$ cat src/rtl/fetch_stage_if.sv
// rtl/fetch_stage_if.sv - fetch stage control, instruction-memory and IF/ID bundle
//
// Purpose: groups every fetch_stage signal except clk/rst so the stage and
// its environment connect through a single port.
//
// Signals:
//   stall              hold PC and IF/ID contents
//   redirect_valid     taken branch/jump resolved this cycle
//   redirect_pc        byte target of the redirect
//   imem_addr          byte address presented to instruction memory
//   imem_instruction   word returned combinationally by instruction memory
//   if_id_instruction  registered instruction
//   if_id_pc_plus4     registered PC+4 of that instruction
//   if_id_valid        IF/ID holds a real instruction (0 = bubble)
//   fault              sticky fetch fault
//   fault_pc           PC that caused the fault
//   fetch_count        instructions latched into IF/ID
//
// Modports:
//   master  the fetch stage itself
//   slave   the surrounding pipeline / instruction memory

interface fetch_stage_if;
  logic        stall;
  logic        redirect_valid;
  logic [31:0] redirect_pc;
  logic [31:0] imem_addr;
  logic [31:0] imem_instruction;
  logic [31:0] if_id_instruction;
  logic [31:0] if_id_pc_plus4;
  logic        if_id_valid;
  logic        fault;
  logic [31:0] fault_pc;
  logic [31:0] fetch_count;

  modport master (
    input  stall,
    input  redirect_valid,
    input  redirect_pc,
    input  imem_instruction,
    output imem_addr,
    output if_id_instruction,
    output if_id_pc_plus4,
    output if_id_valid,
    output fault,
    output fault_pc,
    output fetch_count
  );

  modport slave (
    output stall,
    output redirect_valid,
    output redirect_pc,
    output imem_instruction,
    input  imem_addr,
    input  if_id_instruction,
    input  if_id_pc_plus4,
    input  if_id_valid,
    input  fault,
    input  fault_pc,
    input  fetch_count
  );
endinterface

$ cat src/rtl/fetch_stage.sv
// rtl/fetch_stage.sv - MIPS instruction-fetch stage with PC, IF/ID register and fault halt
//
// Purpose: owns the program counter, presents it to a combinational
// instruction memory, captures the returned word into the IF/ID register,
// and handles stalls, redirects and illegal fetch addresses.
//
// Ports:
//   clk   single clock, all state changes on the rising edge
//   rst   synchronous, active-high reset
//   bus   fetch_stage_if.master (stall/redirect in, imem address out,
//         imem word in, IF/ID register, fault status and fetch counter out)
//
// Sequencing: BOOT (one cycle after reset) -> RUN -> FAULT (absorbing
// until rst).

module fetch_stage #(
  parameter logic [31:0] RESET_PC   = 32'h0040_0000,
  parameter logic [31:0] IMEM_BASE  = 32'h0040_0000,
  parameter logic [31:0] IMEM_LIMIT = 32'h0040_4000
) (
  input  logic          clk,
  input  logic          rst,
  fetch_stage_if.master bus
);

  typedef enum logic [1:0] {
    ST_BOOT  = 2'd0,
    ST_RUN   = 2'd1,
    ST_FAULT = 2'd2
  } state_t;

  state_t      state_q, state_d;

  logic [31:0] pc_q,          pc_d;
  logic [31:0] instr_q,       instr_d;
  logic [31:0] pc_plus4_q,    pc_plus4_d;
  logic        valid_q,       valid_d;
  logic        fault_q,       fault_d;
  logic [31:0] fault_pc_q,    fault_pc_d;
  logic [31:0] count_q,       count_d;

  logic [31:0] pc_inc;
  logic        pc_aligned;
  logic        pc_in_range;
  logic        pc_legal;

  // PC+4 wraps modulo 2^32; a wrapped PC lands below IMEM_BASE and is
  // caught by the range check on the next fetch attempt.
  assign pc_inc      = pc_q + 32'd4;
  assign pc_aligned  = (pc_q[1:0] == 2'b00);
  assign pc_in_range = (pc_q >= IMEM_BASE) && (pc_q <= IMEM_LIMIT);
  assign pc_legal    = pc_aligned && pc_in_range;

  // State and datapath registers.
  always_ff @(posedge clk) begin
    if (rst) begin
      state_q    <= ST_BOOT;
      pc_q       <= RESET_PC;
      instr_q    <= 32'd0;
      pc_plus4_q <= 32'd0;
      valid_q    <= 1'b0;
      fault_q    <= 1'b0;
      fault_pc_q <= 32'd0;
      count_q    <= 32'd0;
    end else begin
      state_q    <= state_d;
      pc_q       <= pc_d;
      instr_q    <= instr_d;
      pc_plus4_q <= pc_plus4_d;
      valid_q    <= valid_d;
      fault_q    <= fault_d;
      fault_pc_q <= fault_pc_d;
      count_q    <= count_d;
    end
  end

  // Next-state and datapath updates. Everything holds by default; each
  // state only overrides what it changes.
  always_comb begin
    state_d    = state_q;
    pc_d       = pc_q;
    instr_d    = instr_q;
    pc_plus4_d = pc_plus4_q;
    valid_d    = valid_q;
    fault_d    = fault_q;
    fault_pc_d = fault_pc_q;
    count_d    = count_q;

    case (state_q)
      ST_BOOT: begin
        // PC is already on imem_addr; nothing is latched this cycle and
        // stall/redirect are not yet honoured.
        valid_d = 1'b0;
        state_d = ST_RUN;
      end

      ST_RUN: begin
        if (bus.redirect_valid) begin
          // Redirect beats stall: the wrong-path word is squashed and the
          // target is only checked when it is actually fetched.
          pc_d    = bus.redirect_pc;
          valid_d = 1'b0;
        end else if (bus.stall) begin
          // Hold everything.
          pc_d = pc_q;
        end else if (!pc_legal) begin
          state_d    = ST_FAULT;
          fault_d    = 1'b1;
          fault_pc_d = pc_q;
          valid_d    = 1'b0;
        end else begin
          instr_d    = bus.imem_instruction;
          pc_plus4_d = pc_inc;
          valid_d    = 1'b1;
          pc_d       = pc_inc;
          count_d    = count_q + 32'd1;
        end
      end

      ST_FAULT: begin
        // Absorbing: only rst leaves this state.
        valid_d = 1'b0;
        fault_d = 1'b1;
      end

      default: begin
        state_d = ST_BOOT;
        valid_d = 1'b0;
      end
    endcase
  end

  // imem_addr is the bare PC register so there is no input-to-address path.
  assign bus.imem_addr         = pc_q;
  assign bus.if_id_instruction = instr_q;
  assign bus.if_id_pc_plus4    = pc_plus4_q;
  assign bus.if_id_valid       = valid_q;
  assign bus.fault             = fault_q;
  assign bus.fault_pc          = fault_pc_q;
  assign bus.fetch_count       = count_q;

endmodule

$ cat src/flat_wrapper.sv
// flat-port wrapper written by rule: the top's interface ports become plain ports
module fetch_stage_flat 
#(
  parameter logic [31:0] RESET_PC   = 32'h0040_0000,
  parameter logic [31:0] IMEM_BASE  = 32'h0040_0000,
  parameter logic [31:0] IMEM_LIMIT = 32'h0040_4000
)
  (clk, rst, bus_stall, bus_redirect_valid, bus_redirect_pc, bus_imem_instruction, bus_imem_addr, bus_if_id_instruction, bus_if_id_pc_plus4, bus_if_id_valid, bus_fault, bus_fault_pc, bus_fetch_count);
  fetch_stage_if bus_i ();
  input  logic clk;
  input  logic rst;
  input wire logic [$bits(bus_i.stall)-1:0] bus_stall;
  input wire logic [$bits(bus_i.redirect_valid)-1:0] bus_redirect_valid;
  input wire logic [$bits(bus_i.redirect_pc)-1:0] bus_redirect_pc;
  input wire logic [$bits(bus_i.imem_instruction)-1:0] bus_imem_instruction;
  output wire logic [$bits(bus_i.imem_addr)-1:0] bus_imem_addr;
  output wire logic [$bits(bus_i.if_id_instruction)-1:0] bus_if_id_instruction;
  output wire logic [$bits(bus_i.if_id_pc_plus4)-1:0] bus_if_id_pc_plus4;
  output wire logic [$bits(bus_i.if_id_valid)-1:0] bus_if_id_valid;
  output wire logic [$bits(bus_i.fault)-1:0] bus_fault;
  output wire logic [$bits(bus_i.fault_pc)-1:0] bus_fault_pc;
  output wire logic [$bits(bus_i.fetch_count)-1:0] bus_fetch_count;
  assign bus_i.stall = bus_stall;
  assign bus_i.redirect_valid = bus_redirect_valid;
  assign bus_i.redirect_pc = bus_redirect_pc;
  assign bus_i.imem_instruction = bus_imem_instruction;
  assign bus_imem_addr = bus_i.imem_addr;
  assign bus_if_id_instruction = bus_i.if_id_instruction;
  assign bus_if_id_pc_plus4 = bus_i.if_id_pc_plus4;
  assign bus_if_id_valid = bus_i.if_id_valid;
  assign bus_fault = bus_i.fault;
  assign bus_fault_pc = bus_i.fault_pc;
  assign bus_fetch_count = bus_i.fetch_count;
  fetch_stage #(.RESET_PC(RESET_PC), .IMEM_BASE(IMEM_BASE), .IMEM_LIMIT(IMEM_LIMIT)) u_core (.clk(clk), .rst(rst), .bus(bus_i));
endmodule
$ cat config.mk
export PLATFORM = ihp-sg13g2
export DESIGN_NAME = fetch_stage_flat
export DESIGN_NICKNAME = d
export VERILOG_FILES = /design/src/rtl/fetch_stage_if.sv /design/src/rtl/fetch_stage.sv /design/src/flat_wrapper.sv
export SDC_FILE = /design/constraint.sdc
export NUM_CORES = 1
export LEC_CHECK = 0
export BUFFER_PORTS_ARGS = -buffer_cell sg13g2_buf_4
export CAP_MARGIN = 25
export CORE_UTILIZATION = 52
export DETAILED_ROUTE_END_ITERATION = 7
export PLACE_DENSITY = 0.8
export RECOVER_POWER = 100
export SLEW_MARGIN = 25
export SYNTH_ARGS = -nofsm -noshare
export SYNTH_HDL_FRONTEND = slang
export SYNTH_SLANG_ARGS = --single-unit
$ cat constraint.sdc
create_clock -name clk -period 3.85 [get_ports clk]
set_clock_uncertainty 0.05 [all_clocks]
set_input_delay 0.385 -clock clk [delete_from_list [all_inputs] [get_ports clk]]
set_output_delay 0.385 -clock clk [all_outputs]
set_load 0.05 [all_outputs]
Yosys cells after proc, flatten, opt, wreduce, memory -nomap -nowiden
Index checks and enable logic that the tools add are counted.
Storage, ports and cells
  register bits: 164
  bits in latches: 0
  memory bits (writable): 0
  bits in read-only memories: 0
  output and inout bits: 162
  logic and storage cells: 47
  memories: 0
Cells by class
  $add $sub $neg: 2
  multiply operators: 0
  div/mod/pow operators: 0
  $lt $le $gt $ge: 2
  equal/unequal tests: 6
  shift operators: 0
  mux-type cells: 12
  bitwise operators: 5
  reduce and logical (&&, ||, !) cells: 12
Operators by type and width (count)
  two-way mux 32 bit: 3
  adder 32 x 1 -> 32 bit, second input constant: 1
  adder 32 x 3 -> 32 bit, second input constant: 1
  greater-or-equal comparator 32 x 23 -> 1 bit, second input constant: 1
  <= comparator 32 x 23 -> 1 bit, second input constant: 1
  AND reduction 4 bit: 4
  two-way mux 2 bit: 3
  != test 2 bit, second input constant: 3
  one-hot mux 2 bit (3 select lines): 1
  NOT 1 bit: 5
  logical NOT 2 bit: 2
  two-way mux 1 bit: 4
  nonzero test 2 bit: 2
  AND reduction 3 bit: 1
  OR reduction 3 bit: 1
  == test 2 x 1 -> 1 bit, second input constant: 1
  == test 2 bit, second input constant: 1
  logical AND 1 bit: 2
  != test 2 x 1 -> 1 bit, second input constant: 1
  one-hot mux 1 bit (2 select lines): 1

Longest topological paths before layout
Gate-level depths: netlist (run 1).
  depth in word-level cells: 7
  gate-level depth with buffers: 11

Least setup slack after synthesis (run 1)
OpenSTA, ideal clock, no wires.
  kind: reg-to-reg
  from: register u_core.pc_q[5] (netlist: u_core.bus.imem_addr[5])
  to: register u_core.pc_q[26] (netlist: u_core.bus.imem_addr[26])
  library setup time: 138 ps
  arrival time: 1538 ps
  data required time: 3662 ps
  setup slack: 2124 ps
  cell stages (with the launch flop): 9
  buffers on the path: 2
  period minus slack after synthesis: 1726 ps
  cells stage by stage: dfrbpq_1 -> buf_8 -> and4_1 -> buf_8 -> nand3_1 -> nor4_2 -> nand4_1 -> a21o_1 -> a221oi_1
On the way
  longest elaborated chain between the ends: 5
  elaborated cells on any way between the ends: 10
Ends and longest elaborated chain
  start: declaration: line fetch_stage.sv:34  | logic [31:0] pc_q, pc_d;
  start signal: assignment: line fetch_stage.sv:67  | pc_q <= pc_d;
  greater-or-equal comparator 32 x 23 -> 1 bit / <= comparator 32 x 23 -> 1 bit (equally long branches): line fetch_stage.sv:51  | assign pc_in_range = (pc_q >= IMEM_BASE) && (pc_q <= IMEM_LIMIT);
  logical AND 1 bit: line fetch_stage.sv:51
  logical AND 1 bit: line fetch_stage.sv:52  | assign pc_legal = pc_aligned && pc_in_range;
  nonzero test 2 bit (no source line)
  AND reduction 3 bit (no source line)
Parallel ways exist; a longest one is shown, timed or not. The select of a mux whose other input is x is not followed.
A chain may end at the register's enable or synchronous reset.

Worst setup path after layout (run 1)
  from: register u_core.pc_q[16] (netlist: u_core.bus.imem_addr[16])
  to: register u_core.count_q[21] (netlist: u_core.bus.fetch_count[21])
On the way
  longest elaborated chain between the ends: 4
  elaborated cells on any way between the ends: 5
Ends and longest elaborated chain
  greater-or-equal comparator 32 x 23 -> 1 bit / <= comparator 32 x 23 -> 1 bit (equally long branches): line fetch_stage.sv:51
  logical AND 1 bit *: line fetch_stage.sv:51
  logical AND 1 bit *: line fetch_stage.sv:52
  AND reduction 4 bit (no source line) *
  end signal: assignment: line fetch_stage.sv:73  | count_q <= count_d;
  end: declaration: line fetch_stage.sv:40  | logic [31:0] count_q, count_d;
Every way passes the cells marked *; elsewhere a longest branch is shown, timed or not.

==> metrics.txt, run 1 <==
status finished with violations; failing checks fanout limit; logic gate share of total power 7.3%; clk slew on worst S/H paths 0.03 ns; TritonCTS clock tree built; Final HPWL DP 27,400 µm; # fillers 1,403; GPL Wtd Cong 0.532; Post-Syn Area 14,800 µm²; Vias/cell 5.52; Pre-Repair DR Iteration Count 5; first-pass GRT wire length 53,000 µm; H-Tree Depth 5; maximum vdd drop 4.02 mV; CTS-repair resized insts 0; WL final 34,500 µm; register area share after synthesis 54.4%; CP endpoint kind register; CTS root buffer buf_8; Setup CP Type register to register; worst skew pair latency 0.37 ns; crit path DAT 2.36 ns; max-fanout violation count 1; min-delay worst type input port to register; io pins 230; final hold violation count 0; GRT Total Usage 11.1%; # DRC 0; crit-path max FO 8; Synth cell types 36; max-cap violation count 0; Metal4 track demand over resource 0.0753%; clock sink total 164; I/O Buffers 229; Nets 1,394; setup slack, reg-to-reg 1.69 ns; total CTS buffers 49; Least-Margin Pin Slew 0.591 ns; max-slew violations 0; Post-CTS Repair Setup Buffers 0; Multi-input gate area 5640 µm²; Int Pwr 3.70 mW; largest net degree at the start of global routing 17; share of the synthesized area in the top cell type 54.4%; Main synth FF type dfrbpq_1; Die ar. 41,400 µm²; number of buffers on the longest clock path 3; sequential share of power 52.9%; initial drt markers 431; Die X 204 µm; Metal3 usage 17.1%; Peak Freq 463 MHz; initial antenna violation count 0; via count 7,335; Final setup viols 0; initial core utilization 52.9%; critical path startpoint category register; antenna viol nets, final 0; routed wire length per instance 26.0 µm; share of layout cells above drive strength 1 8.81%; Post-CTS Hold Buffers 0; # Taps 0; ANT cells 0; crit share post-route 56.0%; DP Area 19,000 µm²; gr busiest metal Metal2; Congestion Overflow GR 0; total core area 27,900 µm²; clock power share 39.9%; yosys warns 1; Synth Register Bits 164; die height 204 µm; Synth-to-Final Area Change 30.3%; total design power 4.52 mW; Cells after Synth 884; Switching Share 18.2%; count leader, synth nand2_1; LEAKAGE 645 nW; vias in the first global route 7,547; RSZ-0062 raised after global routing false; cell taking the most area after synthesis dfrbpq_1; post-layout min period 2.16 ns; design area 19,200 µm²; Power Density 235 nW/µm²; FP Rows 44; largest cells by area after synthesis dfrbpq_1 (54%), nand2_1 (8.3%), a21oi_1 (5.8%), nor2_1 (3.8%), nor3_1 (2.0%); Reg area 8030 µm²; Metal2 Usage GRT 28.4%; syn_area_per_cell 16.7 µm²; Psw 822 µW; max_slew headroom 76.4%; Commonest cells post-synth nand2_1 (169), dfrbpq_1 (164), a21oi_1 (94), nor2_1 (77), buf_1 (41); final setup TNS 0 ns; Critical Path RT 4.05 ns
==> registers in the layout (all words and copies together), names as in the netlist <==
name                          flops
u_core.bus.fault_pc              32
u_core.bus.fetch_count           32
u_core.bus.if_id_instruction     32
u_core.bus.if_id_pc_plus4        32
u_core.bus.imem_addr             32
u_core.state_q                    2
u_core.bus.fault                  1
u_core.bus.if_id_valid            1
==> metal layers <==
metal / vias up / wire, µm / part of all wire, %
Metal1: 3835 / - / -
Metal2: 3299 / 18200 / 53
Metal3: 191 / 15100 / 44
Metal4: 10 / 1080 / 3.1
Metal5: - / 57 / 0.17
==> per-stage QoR <==
stage,hold slack (ns),cells,setup slack (ns),util [%]
floorplan,0.212,1047,2.12,-
global placement,0.217,1275,1.82,67.9
detailed placement,0.218,1275,1.71,67.9
CTS,0.111,1328,1.75,73.3
global route,0.106,1328,1.46,68.9
finish,0.135,1328,1.69,68.9
==> power groups by stage <==
| stage | Clock (mW) | Combinational (mW) | Sequential (mW) |
|---|---|---|---|
| 4_1_cts | 1.82 | 0.355 | 2.39 |
| 5_1_grt | 1.89 | 0.360 | 2.39 |
| 6_report | 1.80 | 0.328 | 2.39 |
| 3_3_place_gp | 0 | 0.351 | 2.41 |
| 2_1_floorplan | 0 | 0.178 | 2.46 |
| 3_5_place_dp | 0 | 0.353 | 2.41 |
==> cell families after synthesis <==
logic type             count (synthesis)  synth area share, %
multiplexers                          13                 1.60
buffers and inverters                105                 6.93
AND/OR/NAND/NOR                      427                 24.8
XOR/XNOR                              23                 2.26
flip-flops                           164                 54.4
AO/OA/AOI/OAI                        151                 10.0
other                                  1               0.0491
==> worst paths after layout <==
| path | endpoint | from | cells after the start |
|---|---|---|---|
| setup / recovery | u_core.bus.fetch_count[21]$_SDFFE_PP0P_ | u_core.bus.imem_addr[16]$_SDFFE_PP0P_ | 8 |
| hold / removal | u_core.bus.if_id_instruction[4]$_SDFFE_PP0P_ | bus_imem_instruction[4] | 3 |
| hold reg to reg | u_core.bus.if_id_pc_plus4[16]$_SDFFE_PP0P_ | u_core.bus.if_id_pc_plus4[16]$_SDFFE_PP0P_ | 1 |
| setup reg to reg | u_core.bus.fetch_count[21]$_SDFFE_PP0P_ | u_core.bus.imem_addr[16]$_SDFFE_PP0P_ | 8 |
==> placed cells by master (no fill, tap or decap), drive strengths merged <==
master / netlist / final
nor2b: 14 / 14
nand4: 21 / 21
buf: 78 / 356
dfrbpq: 164 / 164
mux2: 13 / 13
inv: 26 / 30
nor3: 34 / 34
nand3b: 3 / 3
and4: 7 / 7
nor4: 17 / 17
a221oi: 12 / 12
a21oi: 96 / 96
nand2: 170 / 170
or4: 6 / 6
a21o: 3 / 3
tiehi: 1 / 164
and2: 31 / 31
a22oi: 11 / 11
xor2: 14 / 14
and3: 5 / 5
nor2: 81 / 81
o21ai: 29 / 29
or3: 4 / 4
nand2b: 4 / 4
nand3: 23 / 23
xnor2: 9 / 9
or2: 7 / 7
==> critical path, cell delays in order (launching register included) <==
cell and delay [ns]:
dfrbpq_1 0.22, nor4_1 0.19, nand4_1 0.29, nor2_1 0.30, nand4_1 0.29, buf_1 0.20
buf_1 0.17, nor3_1 0.13, mux2_1 0.18
==> final cells by class <==
type,instances,area share [%]
clock buffer,49,7.81
clock inverter,4,0.113
inverter,26,0.735
multi-input combinational,614,29.3
sequential,164,41.7
tie,164,6.18
timing repair buffer,307,14.1
No activity file was read; power rests on OpenSTA's default activity.
==> run 2, diff against run 1 <==
Clock period 3.85 ns to 2.2 ns, I/O delays scaled along.
==> metrics.txt, run 2 (synthesized netlist as in run 1, its figures left out) <==
vias in the first global route 7,871; Final HPWL DP 27,900 µm; RSZ-0062 raised after global routing false; CP cell instances nor4_1 -> nand4_1 -> or2_1 -> nor3_2 -> buf_1 -> buf_2 -> nand2_1 -> a21oi_1; Post-CTS Repair Setup Buffers 0; die height 204 µm; initial core utilization 52.9%; final setup TNS 0 ns; most frequent cells in the layout buf_1 (251), nand2_1 (169), dfrbpq_1 (164), tiehi (164), a21oi_1 (96); worst skew pair latency 0.37 ns; post-layout min period 2.00 ns; Power Density 400 nW/µm²; Nets 1,450; CP max-delay cell nand4_1; TritonCTS clock tree built; number of buffers on the longest clock path 3; I/O Buffers 229; largest net degree at the start of global routing 17; max_slew headroom 83.0%; Die X 204 µm; design area 20,100 µm²; routed wire length per instance 28.1 µm; crit-path max FO 8; Setup WS pre-CTS 0.287 ns; min-delay worst type input port to register; # DRC 0; critical path startpoint category register; status finished with violations; Congestion Overflow GR 0; total design power 8.02 mW; crit path DAT 2.16 ns; crit share post-route 91.0%; total core area 27,900 µm²; maximum vdd drop 18.5 mV; placed cell count 1,289; crit-path leading delay family simple AND/OR/NAND/NOR gates; max-slew violations 0; initial drt markers 626; Psw 1.50 mW; Switching Share 18.8%; initial antenna violation count 0; Int Pwr 6.51 mW; max-fanout violation count 1; Vias/cell 5.71; # Taps 0; number of buffers and inverters on the critical path 2; Reg2Reg Depth 8; Pre-Repair DR Iteration Count 5; logic gate share of total power 8.0%; Final setup viols 0; Least-Margin Pin Slew 0.427 ns; hold depth 3; FP Rows 44; Peak Freq 499 MHz; io pins 230; antenna viol nets, final 0; GPL Wtd Cong 0.534; clock sink total 164; clk slew on worst S/H paths 0.03 ns; max-cap violation count 0; via count 7,897; CTS root buffer buf_8; crit-path max cell delay 0.28 ns; most common cell after layout, fill and taps aside buf_1; LEAKAGE 624 nW; failing checks fanout limit; setup ws final 0.197 ns; sequential share of power 52.2%; CP endpoint kind register; clock power share 39.8%; first-pass GRT wire length 58,300 µm; Setup CP Type register to register; DP Area 19,100 µm²; final hold violation count 0; Levels on crit path 8; Final Non-Filler Cells 1,384; Die ar. 41,400 µm²; WL final 38,900 µm; ANT cells 0; GRT Total Usage 12.4%; total CTS buffers 49; share of layout cells above drive strength 1 8.82%; Critical Path RT 2.36 ns; H-Tree Depth 5; Synth-to-Final Area Change 35.8%
==> run 2: changes by cell type in the layout (fill, tap and decap cells not counted) <==
cell / previous run / this run
buf_1: 240 / 251
buf_2: 0 / 3
dlygate4sd3_1: 0 / 42
nor3_1: 34 / 33
nor3_2: 0 / 1
nor4_1: 17 / 16
nor4_2: 0 / 1
==> run 2: tightest hold or removal path, cell delays in order <==
cell and delay (ns):
buf_4 0.06, nor2_1 0.05, a221oi_1 0.06
==> run 2: power groups by stage <==
stage	clock network (mW)	registers, mW	logic [mW]
finish	3.19	4.18	0.644
global placement	0	4.22	0.618
global route	3.34	4.19	0.699
detailed placement	0	4.22	0.626
floorplan	0	4.31	0.311
CTS	3.18	4.19	0.677
==> run 2: what timing repair did <==
action                    CTS  global route
hold endpoints to repair   40             2
hold buffers               40             2
gates resized for setup     0             0
==> run 2: through the flow <==
| stage | util, % | hold slack (ns) |
|---|---|---|
| floorplan | - | 0.212 |
| CTS | 76.1 | 0.00444 |
| global placement | 68.3 | 0.217 |
| global route | 71.8 | 0.00846 |
| detailed placement | 68.3 | 0.218 |
| finish | 71.8 | 0.0211 |
==> run 2: final cells by class <==
class | instances | area, µm²
multi-input combinational | 614 | 5660
fill | 1295 | 7880
timing repair buffer | 363 | 3510
clock inverter | 4 | 21.8
inverter | 26 | 142
clock buffer | 49 | 1500
sequential | 164 | 8030
tie | 164 | 1190
==> run 2: final timing paths <==
check | startpoint | end | slack (ns)
setup reg to reg | u_core.bus.imem_addr[19]$_SDFFE_PP0P_ | u_core.bus.if_id_instruction[13]$_SDFFE_PP0P_ | 0.20
hold reg to reg | u_core.bus.if_id_pc_plus4[15]$_SDFFE_PP0P_ | u_core.bus.if_id_pc_plus4[15]$_SDFFE_PP0P_ | 0.22
hold / removal | bus_redirect_pc[27] | u_core.bus.imem_addr[27]$_SDFFE_PP0P_ | 0.02
setup / recovery | u_core.bus.imem_addr[19]$_SDFFE_PP0P_ | u_core.bus.if_id_instruction[13]$_SDFFE_PP0P_ | 0.20
==> run 2: per-layer routing <==
layer	vias to the layer above	routed length [µm]	track usage, %
Metal1	3946	-	-
Metal2	3639	20700	33.2
Metal3	312	16400	18.0
Metal4	0	1810	0.291
Metal5	-	0	0
==> run 3, diff against run 2 <==
Settings changed: PLACE_DENSITY 0.8 to 0.82, SKIP_LAST_GASP set to 1.
==> metrics.txt, run 3 (synthesized netlist as in run 1, its figures left out) <==
I/O Buffers 229; hold depth 3; Final Non-Filler Cells 1,386; Vias/cell 5.70; CTS-repair resized insts 0; Setup CP Type register to register; share of layout cells above drive strength 1 8.87%; setup slack, reg-to-reg 0.20 ns; crit share post-route 90.9%; Final setup viols 0; Die X 204 µm; most common cell after layout, fill and taps aside buf_1; max-fanout violation count 1; H-Tree Depth 5; GRT Total Usage 12.3%; io pins 230; Die ar. 41,400 µm²; via count 7,900; final setup TNS 0 ns; WL final 38,300 µm; post-layout min period 2.00 ns; initial antenna violation count 0; Nets 1,452; Congestion Overflow GR 0; Critical Path End u_core.bus.if_id_instruction[14]$_SDFFE_PP0P_; clock sink total 164; Peak Freq 500 MHz; # fillers 1,301; min-delay worst type input port to register; TritonCTS clock tree built; Levels on crit path 9; total core area 27,900 µm²; Final HPWL DP 28,600 µm; Metal3 routed WL 16,200 µm; final hold violation count 0; worst skew pair latency 0.38 ns; maximum vdd drop 11.9 mV; Power Density 397 nW/µm²; CP endpoint kind register; ANT cells 0; most frequent cells in the layout buf_1 (248), nand2_1 (169), dfrbpq_1 (164), tiehi (164), a21oi_1 (96); initial drt markers 632; antenna viol nets, final 0; Layout Utilization 72.0%; CTS root buffer buf_8; GPL Wtd Cong 0.557; Reg2Reg Depth 9; reg2reg start u_core.bus.imem_addr[19]$_SDFFE_PP0P_; die height 204 µm; largest net degree at the start of global routing 17; crit-path max cell delay 0.30 ns; FP Rows 44; routed wire length per instance 27.6 µm; max_slew headroom 82.3%; crit-path max FO 8; number of buffers on the longest clock path 3; LEAKAGE 620 nW; # Taps 0; Critical Path RT 2.39 ns; max-cap violation count 0; max-slew violations 0; Pre-Repair DR Iteration Count 4; number of buffers and inverters on the critical path 3; CP cell instances nor4_1 -> nand4_1 -> or2_1 -> nor3_2 -> buf_1 -> buf_1 -> buf_1 -> nand2_1 -> a21oi_1; cell mode on critical path buf_1; initial core utilization 52.9%; CP max-delay cell nand4_1; # DRC 0; failing checks fanout limit; placed cell count 1,287; vias in the first global route 7,828; Critical R2R Capture u_core.bus.if_id_instruction[14]$_SDFFE_PP0P_; crit-path leading delay family simple AND/OR/NAND/NOR gates; critical path startpoint category register; routed length on Metal4 2010 µm; Synth-to-Final Area Change 36.2%; beginning of the critical path u_core.bus.imem_addr[19]$_SDFFE_PP0P_; status finished with violations; clk slew on worst S/H paths 0.03 ns; RSZ-0062 raised after global routing false; Least-Margin Pin Slew 0.445 ns; total CTS buffers 49; first-pass GRT wire length 57,700 µm; wire length on Metal2 20,100 µm; crit path DAT 2.19 ns
==> run 3: cell types whose count changed in the layout (fill, tap and decap cells not counted) <==
| cell | previous run | this run |
|---|---|---|
| buf_4 | 67 | 69 |
| dlygate4sd3_1 | 42 | 46 |
| nor4_1 | 16 | 17 |
| buf_1 | 251 | 248 |
| nor4_2 | 1 | 0 |
| nor2_2 | 0 | 1 |
| buf_2 | 3 | 2 |
| nor2_1 | 81 | 80 |
==> run 3: report_power, final <==
group          internal [mW]  switching (mW)  total, mW
sequential              4.13          0.0488       4.18
clock                   2.16            1.01       3.17
combinational          0.222           0.423      0.645
==> run 3: cell type report <==
class / count / area [µm²] / share of cell area, %
inverters: 26 / 142 / 0.704
repair buffers: 365 / 3570 / 17.8
flip-flops and latches: 164 / 8030 / 39.9
clock buffers: 49 / 1500 / 7.48
multi-input cells: 614 / 5650 / 28.1
clock inverters: 4 / 21.8 / 0.108
tie cells: 164 / 1190 / 5.92
==> run 3: tightest hold or removal path: cells and delay by family <==
family / cells / cell delay, ns
AO/OA/AOI/OAI: 2 / 0.14
buffers and inverters: 1 / 0.06
==> run 3: layer usage <==
layer | share of wire (%) | global-route usage (%)
Metal5 | 0.12 | 0.0253
Metal4 | 5.2 | 0.710
Metal3 | 42 | 17.8
Metal2 | 52 | 32.2
==> run 3: worst min-delay path by stage <==
stage          slack, ns                                        from                                    endpoint
2_1_floorplan       0.21              u_core.state_q[1]$_SDFFE_PP0P_              u_core.state_q[0]$_SDFFE_PP0P_
3_3_place_gp        0.22  u_core.bus.if_id_pc_plus4[20]$_SDFFE_PP0P_  u_core.bus.if_id_pc_plus4[20]$_SDFFE_PP0P_
3_5_place_dp        0.22  u_core.bus.if_id_pc_plus4[29]$_SDFFE_PP0P_  u_core.bus.if_id_pc_plus4[29]$_SDFFE_PP0P_
4_1_cts             0.01                         bus_redirect_pc[13]       u_core.bus.imem_addr[13]$_SDFFE_PP0P_
5_1_grt             0.02                         bus_redirect_pc[28]       u_core.bus.imem_addr[28]$_SDFFE_PP0P_
6_report            0.03                         bus_redirect_pc[28]       u_core.bus.imem_addr[28]$_SDFFE_PP0P_
==> run 3: timing repair <==
item | in CTS | in global routing
setup buffers | 0 | 0
endpoints found under the hold margin | 45 | 0
hold buffers | 46 | 0
==> run 3: metrics by stage <==
step / power, mW / instance area [µm²] / setup WS [ns] / hold slack (ns)
6_report: 7.99 / 20100 / 0.201 / 0.0321
5_1_grt: 8.21 / 20100 / 0.0705 / 0.0215
4_1_cts: 8.03 / 21400 / 0.329 / 0.0124
3_5_place_dp: 4.85 / 19100 / 0.334 / 0.219
3_3_place_gp: 4.83 / 19100 / 0.380 / 0.217
2_1_floorplan: 4.62 / 16000 / 0.474 / 0.212
